<file path="src/rtl/seg_scan_ctrl_pkg.sv">
// Shared definitions for the 4-digit seven-segment scan controller:
// FSM state encoding, digit index width, all-off drive constants,
// the 0..9 active-low segment table and the displayed value pair.
package seg_scan_ctrl_pkg;

  typedef enum logic [1:0] {
    IDLE  = 2'd0,
    BLANK = 2'd1,
    SHOW  = 2'd2
  } state_t;

  localparam int DIG_W = 2;
  // Scan starts on the leftmost digit (tens of a).
  localparam logic [DIG_W-1:0] DIG_FIRST = DIG_W'(3);

  localparam logic [3:0] AN_OFF  = 4'b1111;
  localparam logic [6:0] SEG_OFF = 7'b1111111;

  // Segments {g,f,e,d,c,b,a}, active-low, index = decimal digit.
  localparam logic [0:9][6:0] SEG_TABLE = '{
    7'h40, 7'h79, 7'h24, 7'h30, 7'h19,
    7'h12, 7'h02, 7'h78, 7'h00, 7'h10
  };

  typedef struct packed {
    logic [3:0] a;
    logic [3:0] b;
    logic       blank_lz;
  } disp_val_t;

endpackage

</file>
<file path="src/rtl/seg_scan_ctrl_if.sv">
// Load/display bundle of the scan controller.
//   load, val_a, val_b, blank_lz : value pair request (master -> slave)
//   ready                        : load accepted this cycle (slave -> master)
//   an, seg                      : active-low anode and segment drives
//   frame_done                   : one-cycle pulse at the end of each scan
interface seg_scan_ctrl_if;
  logic       load;
  logic [3:0] val_a;
  logic [3:0] val_b;
  logic       blank_lz;
  logic       ready;
  logic [3:0] an;
  logic [6:0] seg;
  logic       frame_done;

  modport master (
    output load, val_a, val_b, blank_lz,
    input  ready, an, seg, frame_done
  );

  modport slave (
    input  load, val_a, val_b, blank_lz,
    output ready, an, seg, frame_done
  );
endinterface

</file>
<file path="src/rtl/bcd_to_seg.sv">
// Combinational BCD digit to active-low seven-segment encoder.
//   digit : 4-bit decimal digit (10..15 produce all segments off)
//   seg   : {g,f,e,d,c,b,a}, active-low
module bcd_to_seg
  import seg_scan_ctrl_pkg::*;
(
  input  logic [3:0] digit,
  output logic [6:0] seg
);
  always_comb begin
    seg = SEG_OFF;
    if (digit <= 4'd9) seg = SEG_TABLE[digit];
  end
endmodule

</file>
<file path="src/rtl/dec_digit.sv">
// Decimal digit decoder for a 0..15 value.
//   v : 4-bit value
//   z : tens digit (1 when v > 9)
//   m : ones digit (v, or v - 10 when v > 9)
module dec_digit (
  input  logic [3:0] v,
  output logic       z,
  output logic [3:0] m
);
  assign z = (v > 4'd9);
  assign m = z ? (v - 4'd10) : v;
endmodule

</file>
<file path="src/rtl/seg_scan_ctrl.sv">
// Four-digit multiplexed seven-segment scan controller showing two 0..15
// operands as two decimal digits each. Every digit slot is one blanking
// cycle followed by PRESCALE-1 lit cycles; new values queue in a pending
// register and take effect at the next frame boundary.
//   clk, rst_n : clock, synchronous active-low reset
//   bus        : slave side of seg_scan_ctrl_if (load/ready, an, seg, frame_done)
module seg_scan_ctrl
  import seg_scan_ctrl_pkg::*;
#(
  parameter int unsigned PRESCALE = 4
) (
  input  logic           clk,
  input  logic           rst_n,
  seg_scan_ctrl_if.slave bus
);
  localparam logic [15:0] SLOT_LAST = 16'(PRESCALE - 1);

  state_t           state_q, state_d;
  logic [DIG_W-1:0] digit_q, digit_d;
  logic [15:0]      slot_q, slot_d;
  logic             ready_q;
  logic             pend_valid_q;
  disp_val_t        pend_q, disp_q, in_val;

  logic       accept;
  logic       tens_a, tens_b;
  logic [3:0] ones_a, ones_b;
  logic [3:0] cur_digit;
  logic       cur_is_tens;
  logic [6:0] digit_seg, shown_seg;
  logic [3:0] an_c;
  logic [6:0] seg_c;
  logic       frame_done_c;

  assign in_val = {bus.val_a, bus.val_b, bus.blank_lz};
  assign accept = bus.load && ready_q;

  dec_digit u_dec_a (.v(disp_q.a), .z(tens_a), .m(ones_a));
  dec_digit u_dec_b (.v(disp_q.b), .z(tens_b), .m(ones_b));

  always_comb begin
    cur_digit   = ones_b;
    cur_is_tens = 1'b0;
    case (digit_q)
      2'd3: begin cur_digit = {3'b000, tens_a}; cur_is_tens = 1'b1; end
      2'd2: cur_digit = ones_a;
      2'd1: begin cur_digit = {3'b000, tens_b}; cur_is_tens = 1'b1; end
      default: cur_digit = ones_b;
    endcase
  end

  bcd_to_seg u_seg (.digit(cur_digit), .seg(digit_seg));

  // Leading-zero blanking applies to tens digits only.
  assign shown_seg = (cur_is_tens && cur_digit == 4'd0 && disp_q.blank_lz)
                     ? SEG_OFF : digit_seg;

  // NOTE: every signal written here gets a default first, so no path
  // leaves one unassigned and no latch is inferred.
  always_comb begin
    state_d      = state_q;
    digit_d      = digit_q;
    slot_d       = slot_q;
    an_c         = AN_OFF;
    seg_c        = SEG_OFF;
    frame_done_c = 1'b0;
    case (state_q)
      IDLE: begin
        if (accept) begin
          state_d = BLANK;
          digit_d = DIG_FIRST;
          slot_d  = '0;
        end
      end
      BLANK: begin
        // Anodes stay off while the segments settle on the new digit.
        seg_c   = shown_seg;
        state_d = SHOW;
        slot_d  = slot_q + 16'd1;
      end
      SHOW: begin
        an_c  = AN_OFF & ~(4'b0001 << digit_q);
        seg_c = shown_seg;
        if (slot_q == SLOT_LAST) begin
          state_d      = BLANK;
          slot_d       = '0;
          digit_d      = (digit_q == '0) ? DIG_FIRST : digit_q - DIG_W'(1);
          frame_done_c = (digit_q == '0);
        end else begin
          slot_d = slot_q + 16'd1;
        end
      end
      default: state_d = IDLE;
    endcase
  end

  // NOTE: sequential state uses non-blocking assignments so every register
  // samples the pre-edge values regardless of statement order.
  always_ff @(posedge clk) begin
    if (!rst_n) begin
      state_q      <= IDLE;
      digit_q      <= DIG_FIRST;
      slot_q       <= '0;
      ready_q      <= 1'b1;
      pend_valid_q <= 1'b0;
      // NOTE: pending and display are small registers, not a memory array,
      // so they are reset; a reset mid-frame drops any queued value.
      pend_q       <= '0;
      disp_q       <= '0;
    end else begin
      state_q <= state_d;
      digit_q <= digit_d;
      slot_q  <= slot_d;
      if (accept) begin
        pend_q       <= in_val;
        ready_q      <= 1'b0;
        // From IDLE the value goes straight to the display, nothing queues.
        pend_valid_q <= (state_q != IDLE);
        if (state_q == IDLE) disp_q <= in_val;
      end else if (frame_done_c && pend_valid_q) begin
        disp_q       <= pend_q;
        pend_valid_q <= 1'b0;
        ready_q      <= 1'b1;
      end else if (!ready_q && !pend_valid_q) begin
        ready_q <= 1'b1;
      end
    end
  end

  assign bus.ready      = ready_q;
  assign bus.an         = an_c;
  assign bus.seg        = seg_c;
  assign bus.frame_done = frame_done_c;

endmodule

</file>
<file path="src/flat_wrapper.sv">
// flat-port wrapper written by rule: the top's interface ports become plain ports
module seg_scan_ctrl_flat import seg_scan_ctrl_pkg::*;
#(
  parameter int unsigned PRESCALE = 4
)
  (clk, rst_n, bus_load, bus_val_a, bus_val_b, bus_blank_lz, bus_ready, bus_an, bus_seg, bus_frame_done);
  seg_scan_ctrl_if bus_i ();
  input  logic clk;
  input  logic rst_n;
  input wire logic [$bits(bus_i.load)-1:0] bus_load;
  input wire logic [$bits(bus_i.val_a)-1:0] bus_val_a;
  input wire logic [$bits(bus_i.val_b)-1:0] bus_val_b;
  input wire logic [$bits(bus_i.blank_lz)-1:0] bus_blank_lz;
  output wire logic [$bits(bus_i.ready)-1:0] bus_ready;
  output wire logic [$bits(bus_i.an)-1:0] bus_an;
  output wire logic [$bits(bus_i.seg)-1:0] bus_seg;
  output wire logic [$bits(bus_i.frame_done)-1:0] bus_frame_done;
  assign bus_i.load = bus_load;
  assign bus_i.val_a = bus_val_a;
  assign bus_i.val_b = bus_val_b;
  assign bus_i.blank_lz = bus_blank_lz;
  assign bus_ready = bus_i.ready;
  assign bus_an = bus_i.an;
  assign bus_seg = bus_i.seg;
  assign bus_frame_done = bus_i.frame_done;
  seg_scan_ctrl #(.PRESCALE(PRESCALE)) u_core (.clk(clk), .rst_n(rst_n), .bus(bus_i));
endmodule
</file>
<file path="config.mk">
export PLATFORM = ihp-sg13g2
export DESIGN_NAME = seg_scan_ctrl_flat
export DESIGN_NICKNAME = d
export VERILOG_FILES = /design/src/rtl/seg_scan_ctrl_pkg.sv /design/src/rtl/seg_scan_ctrl_if.sv /design/src/rtl/bcd_to_seg.sv /design/src/rtl/dec_digit.sv /design/src/rtl/seg_scan_ctrl.sv /design/src/flat_wrapper.sv
export SDC_FILE = /design/constraint.sdc
export NUM_CORES = 1
export LEC_CHECK = 0
export ABC_AREA = 1
export ABC_CLOCK_PERIOD_IN_PS = 2550
export BUFFER_PORTS_ARGS = -buffer_cell sg13g2_buf_1
export CAP_MARGIN = 10
export CORE_UTILIZATION = 40
export DETAILED_ROUTE_END_ITERATION = 12
export PLACE_DENSITY = 0.55
export SLEW_MARGIN = 20
export SYNTH_ARGS = -nofsm -noshare
export SYNTH_HDL_FRONTEND = slang
export SYNTH_SLANG_ARGS = --single-unit
</file>
<file path="constraint.sdc">
create_clock -name clk -period 2.55 [get_ports clk]
set_input_delay 0.765 -clock clk [delete_from_list [all_inputs] [get_ports clk]]
set_output_delay 0.765 -clock clk [all_outputs]
set_load 0.03 [all_outputs]
</file>
==> Flow_metrics.wiki, run 1 <==
{| class="wikitable"
! Metric !! Value
|-
| Metal4 layer usage reported by global route || 0
|-
| Final routed DRC violation total || 0
|-
| Inserted Diodes || 0
|-
| Post-synthesis area per instance || around 15 µm²
|-
| Peak ir drop on the vdd network || 1.38 mV
|-
| # Max-Cap Violations || 0
|-
| Critical path data required time || 1.79 ns
|-
| TritonCTS clock tree || done
|-
| Worst Path Class, Setup || reg2out
|-
| Total Wirelength || 6540 µm
|-
| Switch share || 0.199
|-
| Part of the power in combinational logic || 0.123
|-
| Run status || finished, final reports clean
|-
| Area share of the leading cell type in the synthesized netlist || 0.508
|-
| Per-cell via count in the routed design || between 5 and 6
|-
| Post-synth cell types || 22
|-
| Vias in the first global route || 1877
|-
| Detail Placement HPWL || 5070 µm
|-
| Overall die height || approximately 130 µm
|-
| Taps Inserted || 0
|-
| Setup-failing EPs final || 0
|-
| Die outline width || 133 µm
|-
| Number of routed nets with antenna violations || 0
|-
| Proportion of synthesized chip area in sequential cells || 0.508
|-
| Internal power consumption || around 0.0011 W
|-
| Metal4 wire len || slightly above 50 µm
|-
| Share of total power in the clock network || 0.201
|-
| GR Layer Usage Metal3 || 0.0986
|-
| Synth area leader || sg13g2_dfrbpq_1
|-
| DR iter-0 viols || 78
|-
| Deepest level of the CTS H-tree || 3
|-
| Number of rows in the core area || 25
|-
| Total routed wire length on the Metal2 layer || 3150 µm
|-
| Count of vias placed by the detailed router || about 1800
|-
| Number of nets in the finished design || 355
|-
| Count of buffers inserted at the top-level ports || 24
|-
| Initial antenna violation count || 0
|-
| Least-Margin Pin Slew || 0.347 ns
|-
| DR WL Metal3 || roughly 3300 µm
|-
| Effective utilization at floorplan || 0.417
|-
| Metal2 track demand over resource in global routing || 0.122
|-
| Final-layout fill cell count || 571
|-
| First-pass GRT wire length || around 11000 µm
|-
| Total of flip-flops plus latches after synthesis || 40
|-
| Register area || 1960 µm²
|-
| Total clock buffers created by CTS || 9
|-
| Unrepaired setup endpoints after global routing || false
|-
| Sort of element at the end of the critical path || output port
|-
| Total die area || 17700 µm²
|-
| Pre-Repair DR Iteration Count || 4
|-
| Hold Path Class || reg2reg
|-
| Final period utilization || 0.896
|-
| Average detailed-routed wire length per instance || about 19 µm
|-
| Sum of overflow across all layers after global routing || 0
|-
| Gp weighted congestion || around 0.46
|-
| Area of combinational cells with multiple inputs || 1560 µm²
|-
| Worst-path clk slew || about 0.040 ns
|-
| Total power density per cell area || 298 nW/µm²
|-
| Minimum period implied by the final worst setup slack || 2.28 ns
|-
| Relative max-transition margin || 0.861
|-
| Crit path arrival time || 1.52 ns
|-
| Highest Clock Rate || 0.438 GHz
|-
| Maximum number of pins on one net before global-route repair || 9
|-
| Clock skew || 0.00267 ns
|-
| Pins over their fanout limit || 0
|-
| Sequential power share || 0.676
|-
| Final Max Slew Viols || 0
|-
| Clock latency at the later pin of the worst-skew pair || 0.23 ns
|-
| Total routing resource utilization after global routing || 0.0546
|-
| Number of warnings issued by yosys || 1
|-
| Synthesized instance count || 266
|-
| Leak Pwr || 310 nW
|-
| Core area || 9250 µm²
|-
| Number of cells upsized or downsized after cts || 0
|-
| Critical path fanouts, max || 8
|-
| Post-CTS repair timing setup buffer count || 0
|-
| Startpoint Class || flop
|-
| Setup Total Neg Slack || 0 ns
|-
| Maximum clock path buffer count || 2
|-
| Post-layout util || 0.482
|-
| Area contributors post-synth || sg13g2_dfrbpq_1 51%, sg13g2_inv_1 7.3%, sg13g2_nand2_1 7.1%, sg13g2_a22oi_1 6.5%, sg13g2_nor2_1 5.6%
|-
| Fraction of layout instances using a drive strength above 1 || 0.0411
|-
| I/O pin cnt || 25
|-
| Final hold violations || 0
|-
| Hold-fix buffers, CTS || 0
|-
| Area delta synth->final || 15.7%
|-
| Number of clock sinks seen by CTS || 40
|-
| Cell at the root of the clock tree || sg13g2_buf_4
|-
| Switching power || 0.000265 W
|-
| Cell area after synthesis || 3860 µm²
|-
| Global routing's busiest layer || Metal2
|}
[worst max-delay path: stages, from the launching register on]
cell and delay (ns):
sg13g2_dfrbpq_1 0.23, sg13g2_nor2_1 0.13, sg13g2_inv_1 0.09, sg13g2_nor2_1 0.11, sg13g2_a22oi_1 0.08, sg13g2_nand2_1 0.10, sg13g2_nor2_1 0.08, sg13g2_a21oi_1 0.20
sg13g2_nand3_1 0.12, sg13g2_buf_1 0.15
[per-stage QoR]
stage                     total power [W]  cells  setup WS [ns]  area (µm²)  hold WS (ns)
final                             0.00133    341          0.265        4460         0.313
after CTS                         0.00134    341          0.244        4460         0.317
after global routing              0.00139    341         0.0316        4460         0.326
after global placement            0.00107    332          0.519        4330         0.301
after floorplan                   0.00103    305          0.658        4140         0.274
after detailed placement          0.00107    332          0.498        4330         0.305
[logic make-up (layout without fill, tap and decap cells)]
group	Yosys count	after routing	synth area share
other cells	1	40	0.00188
compound gates	60	60	0.153
simple gates	98	98	0.208
flops	40	40	0.508
buf+inv	58	94	0.0865
mux	9	9	0.0423
[layout by cell type (no fill, tap or decap)]
cell             instances
sg13g2_a21oi_1          18
sg13g2_a221oi_1          1
sg13g2_a22oi_1          23
sg13g2_and2_1            1
sg13g2_buf_1            32
sg13g2_buf_2             1
sg13g2_buf_4             9
sg13g2_dfrbpq_1         40
sg13g2_inv_1            52
sg13g2_mux2_1            9
sg13g2_nand2_1          38
sg13g2_nand2_2           1
sg13g2_nand2b_1          4
sg13g2_nand3_1           8
sg13g2_nand3b_1          1
sg13g2_nand4_1           3
sg13g2_nor2_1           30
sg13g2_nor2b_1           1
sg13g2_nor3_1            5
sg13g2_nor3_2            3
sg13g2_nor4_1            3
sg13g2_o21ai_1          18
sg13g2_tiehi            40
[cell usage after synthesis]
library cell     count
sg13g2_and2_1        1
sg13g2_a22oi_1      23
sg13g2_a221oi_1      1
sg13g2_tiehi         1
sg13g2_buf_4         1
sg13g2_buf_1         5
sg13g2_nand3b_1      1
sg13g2_nand3_1       8
sg13g2_nand2_1      38
sg13g2_nor2b_1       1
sg13g2_nand4_1       3
sg13g2_nor3_1        5
sg13g2_mux2_1        9
sg13g2_inv_1        52
sg13g2_nor2_1       30
sg13g2_nor3_2        3
sg13g2_nand2_2       1
sg13g2_a21oi_1      18
sg13g2_o21ai_1      18
sg13g2_nor4_1        3
sg13g2_dfrbpq_1     40
sg13g2_nand2b_1      4
[state kept, by name (all words and copies together) (netlist names)]
name / count
u_core.slot_q: 16
u_core.disp_q: 9
u_core.pend_q: 9
u_core.digit_q: 2
u_core.state_q: 2
u_core.bus.ready: 1
u_core.pend_valid_q: 1
[routing by layer]
| metal | vias to the layer above | share of wire |
|---|---|---|
| Metal5 | - | 0 |
| Metal4 | 0 | 0.0078 |
| Metal3 | 11 | 0.51 |
| Metal2 | 798 | 0.48 |
| Metal1 | 1017 | - |
[area by class of cell]
class                   instances  area share
repair buffers                 33      0.0541
multi-input cells             167       0.349
inverters                      52      0.0634
tie cells                      40      0.0650
flip-flops and latches         40       0.439
clock buffers                   9      0.0293
[power groups by stage]
stage	Combinational [W]	Sequential (W)	Clock, W
2_1_floorplan	0.000119	0.000907	0
5_1_grt	0.000187	0.000902	0.000298
3_3_place_gp	0.000163	0.000910	0
3_5_place_dp	0.000164	0.000910	0
6_report	0.000164	0.000900	0.000267
4_1_cts	0.000165	0.000899	0.000276
[path summary, 6_finish.rpt]
kind | endpoint | slack, ns | depth (start not counted) | from
worst max-delay path | bus_seg[3] | 0.27 | 9 | u_core.digit_q[0]
worst min-delay path | u_core.disp_q[0] | 0.31 | 2 | u_core.disp_q[0]
worst max register to register | u_core.slot_q[13] | 0.91 | 10 | u_core.slot_q[0]
worst min register to register | u_core.disp_q[0] | 0.31 | 2 | u_core.disp_q[0]
No activity file was read; power rests on OpenSTA's default activity.
==> run 2, diff against run 1 <==
--- a/config.mk
+++ b/config.mk
@@ -11,2 +11,3 @@
 export CAP_MARGIN = 10
+export CORE_ASPECT_RATIO = 1.5
 export CORE_UTILIZATION = 40
==> constraint.sdc (replaced) <==
create_clock -name clk -period 2.55 [get_ports clk]
set_input_delay 0.1275 -clock clk [delete_from_list [all_inputs] [get_ports clk]]
set_output_delay 0.1275 -clock clk [all_outputs]
set_load 0.03 [all_outputs]
==> Flow_metrics.wiki, run 2 (synthesized netlist as in run 1, its figures left out) <==
{| class="wikitable"
! Metric !! Value
|-
| Largest regs || u_core.slot_q: 16 flops, u_core.disp_q: 9 flops, u_core.pend_q: 9 flops
|-
| Hold-fix buffers, CTS || 0
|-
| Deepest level of the CTS H-tree || 3
|-
| Pre-CTS WS || 0.934 ns
|-
| # Max-Cap Violations || 0
|-
| Detail Placement HPWL || 5290 µm
|-
| TritonCTS clock tree || done
|-
| Count of buffers inserted at the top-level ports || 24
|-
| Total clock buffers created by CTS || 9
|-
| Worst Path Class, Setup || reg2out
|-
| Maximum number of pins on one net before global-route repair || 9
|-
| Leak Pwr || 311 nW
|-
| Core area || 9340 µm²
|-
| Relative max-transition margin || 0.892
|-
| Total power density per cell area || 299 nW/µm²
|-
| First-pass GRT wire length || 10900 µm
|-
| Run status || finished, final reports clean
|-
| Inserted Diodes || 0
|-
| Count of cells along the worst register-to-register path || 10
|-
| Highest Clock Rate || slightly below 0.6 GHz
|-
| Area delta synth->final || 15.6%
|-
| DR iter-0 viols || 190
|-
| Number of rows in the core area || 31
|-
| Worst-path clk slew || 0.04 ns
|-
| Largest register by flop count || u_core.slot_q
|-
| Clock latency at the later pin of the worst-skew pair || 0.23 ns
|-
| Start point of the worst hold path || bus_val_a[2]
|-
| Top library cells by usage in the layout, fill and taps aside || 52 x sg13g2_inv_1, 40 x sg13g2_dfrbpq_1, 40 x sg13g2_tiehi
|-
| Setup Total Neg Slack || 0 ns
|-
| Gp weighted congestion || ~0.46
|-
| Minimum period implied by the final worst setup slack || ~1.7 ns
|-
| Pins over their fanout limit || 0
|-
| Minimum setup slack in the final design || 0.847 ns
|-
| Total Wirelength || around 6800 µm
|-
| Number of clock sinks seen by CTS || 40
|-
| Cell at the root of the clock tree || sg13g2_buf_4
|-
| Register-to-register path setup slack || just over 0.9 ns
|-
| Count of vias placed by the detailed router || ~1800
|-
| Vias in the first global route || 1782
|-
| Final period utilization || 0.668
|-
| Number of routed nets with antenna violations || 0
|-
| Number of cells upsized or downsized after cts || 0
|-
| Maximum clock path buffer count || 2
|-
| Setup-failing EPs final || 0
|-
| Final-layout fill cell count || roughly 600
|-
| Reg-to-reg endpoint || u_core.slot_q[14]
|-
| Effective utilization at floorplan || 0.413
|-
| Pre-Repair DR Iteration Count || 4
|-
| Peak ir drop on the vdd network || 1.70 mV
|-
| Hold Path Class || in2reg
|-
| Final hold violations || 0
|-
| Final routed DRC violation total || 0
|-
| Number of flip-flops in the largest register || 16
|-
| Final Max Slew Viols || 0
|-
| Start of the worst register-to-register path || u_core.slot_q[0]
|-
| Post-CTS repair timing setup buffer count || 0
|-
| Fraction of layout instances using a drive strength above 1 || 0.0381
|-
| Total routing resource utilization after global routing || 0.0565
|-
| Overall die height || roughly 160 µm
|-
| I/O pin cnt || 25
|-
| Average detailed-routed wire length per instance || 19.9 µm
|-
| Die outline width || 115 µm
|-
| Unrepaired setup endpoints after global routing || false
|-
| Crit path arrival time || 1.58 ns
|-
| Cell depth of the worst hold path || 4
|-
| Startpoint Class || flop
|-
| Critical path data required time || 2.42 ns
|-
| Worst min-delay path endpoint || u_core.pend_q[7]
|-
| Total die area || ~18000 µm²
|-
| Initial antenna violation count || 0
|-
| Clock skew || ~0.0031 ns
|-
| Sort of element at the end of the critical path || output port
|-
| Least-Margin Pin Slew || 0.272 ns
|-
| Critical path fanouts, max || 6
|-
| Per-cell via count in the routed design || 5.34
|-
| Number of nets in the finished design || about 360
|-
| Taps Inserted || 0
|-
| Most common cell after layout, fill and taps aside || sg13g2_inv_1
|-
| Sum of overflow across all layers after global routing || 0
|}
## run 2: critical path: stages (launching register included)
cell,delay (ns)
sg13g2_dfrbpq_1,0.17
sg13g2_inv_1,0.09
sg13g2_a21oi_1,0.09
sg13g2_o21ai_1,0.09
sg13g2_a21oi_1,0.05
sg13g2_a221oi_1,0.15
sg13g2_inv_1,0.13
sg13g2_nor2_1,0.14
sg13g2_a21oi_1,0.19
sg13g2_o21ai_1,0.08
sg13g2_buf_1,0.17
## run 2: layout make-up
type / count / area [µm²] / area share
Sequential cell: 40 / 1960 / 0.439
Multi-Input combinational cell: 167 / 1560 / 0.349
Tie cell: 40 / 290 / 0.0651
Inverter: 52 / 283 / 0.0634
Timing Repair Buffer: 33 / 240 / 0.0537
Clock buffer: 9 / 131 / 0.0293
## run 2: metal layers
metal / GRT usage / wire length, µm
Metal4: 0 / 97
Metal3: 0.0697 / 2410
Metal5: 0 / 0
Metal2: 0.172 / 4270
## run 2: report_power, final
part	switching [W]	total, W	internal [W]
clock	0.000138	0.000268	0.000129
combinational	0.000115	0.000164	0.0000498
sequential	0.0000150	0.000901	0.000886
## run 2: metrics by stage
step,power [W],std cells,instance area (µm²),hold slack [ns],utilization
2_1_floorplan,0.00103,305,4140,0.274,-
5_1_grt,0.00139,341,4460,0.161,0.478
3_3_place_gp,0.00108,332,4330,0.302,0.464
4_1_cts,0.00135,341,4460,0.153,0.478
6_report,0.00133,341,4460,0.161,0.478
3_5_place_dp,0.00108,332,4330,0.311,0.464
## run 2: how the worst max path moves through the flow
| stage | depth (start not counted) | slack [ns] | startpoint | endpoint |
|---|---|---|---|---|
| global placement | 10 | 0.96 | u_core.slot_q[1] | u_core.slot_q[14] |
| detailed placement | 10 | 0.93 | u_core.slot_q[0] | u_core.slot_q[14] |
| CTS | 10 | 0.84 | u_core.disp_q[7] | bus_seg[2] |
| global route | 10 | 0.66 | u_core.disp_q[7] | bus_seg[1] |
| finish | 10 | 0.85 | u_core.disp_q[7] | bus_seg[2] |
| floorplan | 11 | 1.16 | u_core.slot_q[0] | u_core.slot_q[15] |
==> run 3, diff against run 2 <==
ABC_CLOCK_PERIOD_IN_PS = 1400   (was 2550)
PLACE_DENSITY = 0.57   (was 0.55)
clock period = 1.4 ns   (was 2.55 ns; I/O delays follow)
==> Flow_metrics.wiki, run 3 (synthesized netlist as in run 1, its figures left out) <==
{| class="wikitable"
! Metric !! Value
|-
| TritonCTS clock tree || done
|-
| Gp weighted congestion || 0.445
|-
| Count of vias placed by the detailed router || 1924
|-
| Total Wirelength || between 7000 and 8000 µm
|-
| # Max-Cap Violations || 0
|-
| Unrepaired setup endpoints after global routing || true
|-
| Detail Placement HPWL || around 5600 µm
|-
| Pins over their fanout limit || 0
|-
| Setup-failing EPs final || 1
|-
| Final routed DRC violation total || 0
|-
| Clock latency at the later pin of the worst-skew pair || approximately 0.23 ns
|-
| Post-layout util || 0.521
|-
| Final hold violations || 0
|-
| Total die area || around 18000 µm²
|-
| Minimum period implied by the final worst setup slack || between 1 and 1.5 ns
|-
| Maximum number of pins on one net before global-route repair || 9
|-
| Number of clock sinks seen by CTS || 40
|-
| Hold-fix buffers, CTS || 0
|-
| Leak Pwr || 290 nW
|-
| First element of the critical path || u_core.digit_q[1]
|-
| Core area || 9340 µm²
|-
| Inserted Diodes || 0
|-
| Worst-case hold slack || 0.0925 ns
|-
| Worst Path Class, Setup || reg2out
|-
| Fraction of layout instances using a drive strength above 1 || 0.160
|-
| Total routed wire length on the Metal2 layer || 4580 µm
|-
| Clock skew || 0.00457 ns
|-
| Hold Path Class || in2reg
|-
| DR iter-0 viols || between 90 and 100
|-
| Total power density per cell area || a little over 500 nW/µm²
|-
| Setup Total Neg Slack || -0.00203 ns
|-
| I/O pin cnt || 25
|-
| Area delta synth->final || 26.0%
|-
| Vias in the first global route || ~1800
|-
| Startpoint Class || flop
|-
| Total routing resource utilization after global routing || 0.0586
|-
| Start point of the worst hold path || rst_n
|-
| First-pass GRT wire length || 11600 µm
|-
| Metal4 wire len || 168 µm
|-
| Peak ir drop on the vdd network || approximately 6.8 mV
|-
| Crit path arrival time || 1.33 ns
|-
| Cell at the root of the clock tree || sg13g2_buf_4
|-
| Pre-Repair DR Iteration Count || 4
|-
| Critical path fanouts, max || 5
|-
| Taps Inserted || 0
|-
| Largest register by flop count || u_core.slot_q
|-
| Top library cells by usage in the layout, fill and taps aside || 53 x sg13g2_buf_1, 43 x sg13g2_inv_1, 40 x sg13g2_tiehi
|-
| Number of rows in the core area || 31
|-
| Largest regs || u_core.slot_q: 16 flops, u_core.disp_q: 9 flops, u_core.pend_q: 9 flops
|-
| Effective utilization at floorplan || 0.413
|-
| Die outline width || between 100 and 150 µm
|-
| Sum of overflow across all layers after global routing || 0
|-
| Number of nets in the finished design || 389
|-
| Per-cell via count in the routed design || around 5.1
|-
| Start of the worst register-to-register path || u_core.slot_q[1]
|-
| DR WL Metal3 || 2450 µm
|-
| Least-Margin Pin Slew || 0.246 ns
|-
| Number of flip-flops in the largest register || 16
|-
| # placed instances || 349
|-
| Most common cell after layout, fill and taps aside || sg13g2_buf_1
|-
| Critical path data required time || 1.33 ns
|-
| Worst-path clk slew || 0.04 ns
|-
| Number of routed nets with antenna violations || 0
|-
| Final-layout fill cell count || between 500 and 600
|-
| Overall die height || 155 µm
|-
| Relative max-transition margin || 0.902
|-
| Average detailed-routed wire length per instance || 19.2 µm
|-
| Final Max Slew Viols || 0
|-
| Final standard cell count with taps included and fillers excluded || 375
|-
| Total clock buffers created by CTS || 9
|-
| Maximum clock path buffer count || 2
|-
| Sort of element at the end of the critical path || output port
|-
| Run status || finished with violations
|-
| Failing checks || negative setup slack
|-
| Initial antenna violation count || 0
|-
| Deepest level of the CTS H-tree || 3
|-
| Highest Clock Rate || 0.713 GHz
|-
| Final period utilization || 1.00
|-
| Minimum setup slack in the final design || -0.00203 ns
|-
| Count of buffers inserted at the top-level ports || 24
|}
==> run 3: cell count changes in the layout (fill, tap and decap cells not counted), sizes merged <==
| cell | before | now |
|---|---|---|
| buf | 42 | 76 |
==> run 3: layout make-up <==
class / count / area (µm²) / share of cell area
tie cells: 40 / 290 / 0.0597
clock buffers: 9 / 131 / 0.0269
multi-input cells: 167 / 1620 / 0.333
repair buffers: 67 / 541 / 0.111
inverters: 52 / 303 / 0.0623
flip-flops and latches: 40 / 1980 / 0.407
==> run 3: stage by stage <==
stage	total power (W)	setup WS, ns	cell area [µm²]
floorplan	0.00187	0.00968	4140
global placement	0.00197	0.0317	4470
detailed placement	0.00197	0.0330	4470
CTS	0.00250	0.000845	4720
global route	0.00260	-0.124	4860
finish	0.00249	-0.00203	4860
==> run 3: power breakdown <==
group / switching [W] / total, W / internal [W]
Combinational: 0.000225 / 0.000355 / 0.000130
Clock: 0.000256 / 0.000492 / 0.000235
Sequential: 0.0000264 / 0.00165 / 0.00162
Total: 0.000508 / 0.00249 / 0.00199
==> run 3: timing repair <==
action / CTS / global route
setup endpoints to repair: 7 / 22
gates resized for setup: 20 / 25
pin swaps: 4 / 11
setup buffers: 9 / 9
==> run 3: layer usage <==
metal / GRT usage / vias up / share of wire
Metal1: - / 1090 / -
Metal2: 0.181 / 803 / 0.64
Metal3: 0.0700 / 31 / 0.34
Metal4: 0 / 0 / 0.023
Metal5: 0 / - / 0
==> run 3: final timing paths <==
check | end | slack [ns] | cells after the start
setup / recovery | bus_seg[3] | -0.002 | 10
hold reg to reg | u_core.disp_q[0] | 0.32 | 2
hold / removal | u_core.bus.ready | 0.09 | 2
setup reg to reg | u_core.slot_q[15] | 0.02 | 11
==> run 3: worst max-delay path, stage by stage (launching register included) <==
cell,delay [ns]
sg13g2_dfrbpq_2,0.20
sg13g2_inv_2,0.06
sg13g2_o21ai_1,0.10
sg13g2_a21oi_1,0.05
sg13g2_a221oi_1,0.12
sg13g2_inv_1,0.12
sg13g2_buf_2,0.10
sg13g2_o21ai_1,0.04
sg13g2_nand3b_1,0.13
sg13g2_nand3_1,0.06
sg13g2_buf_2,0.12
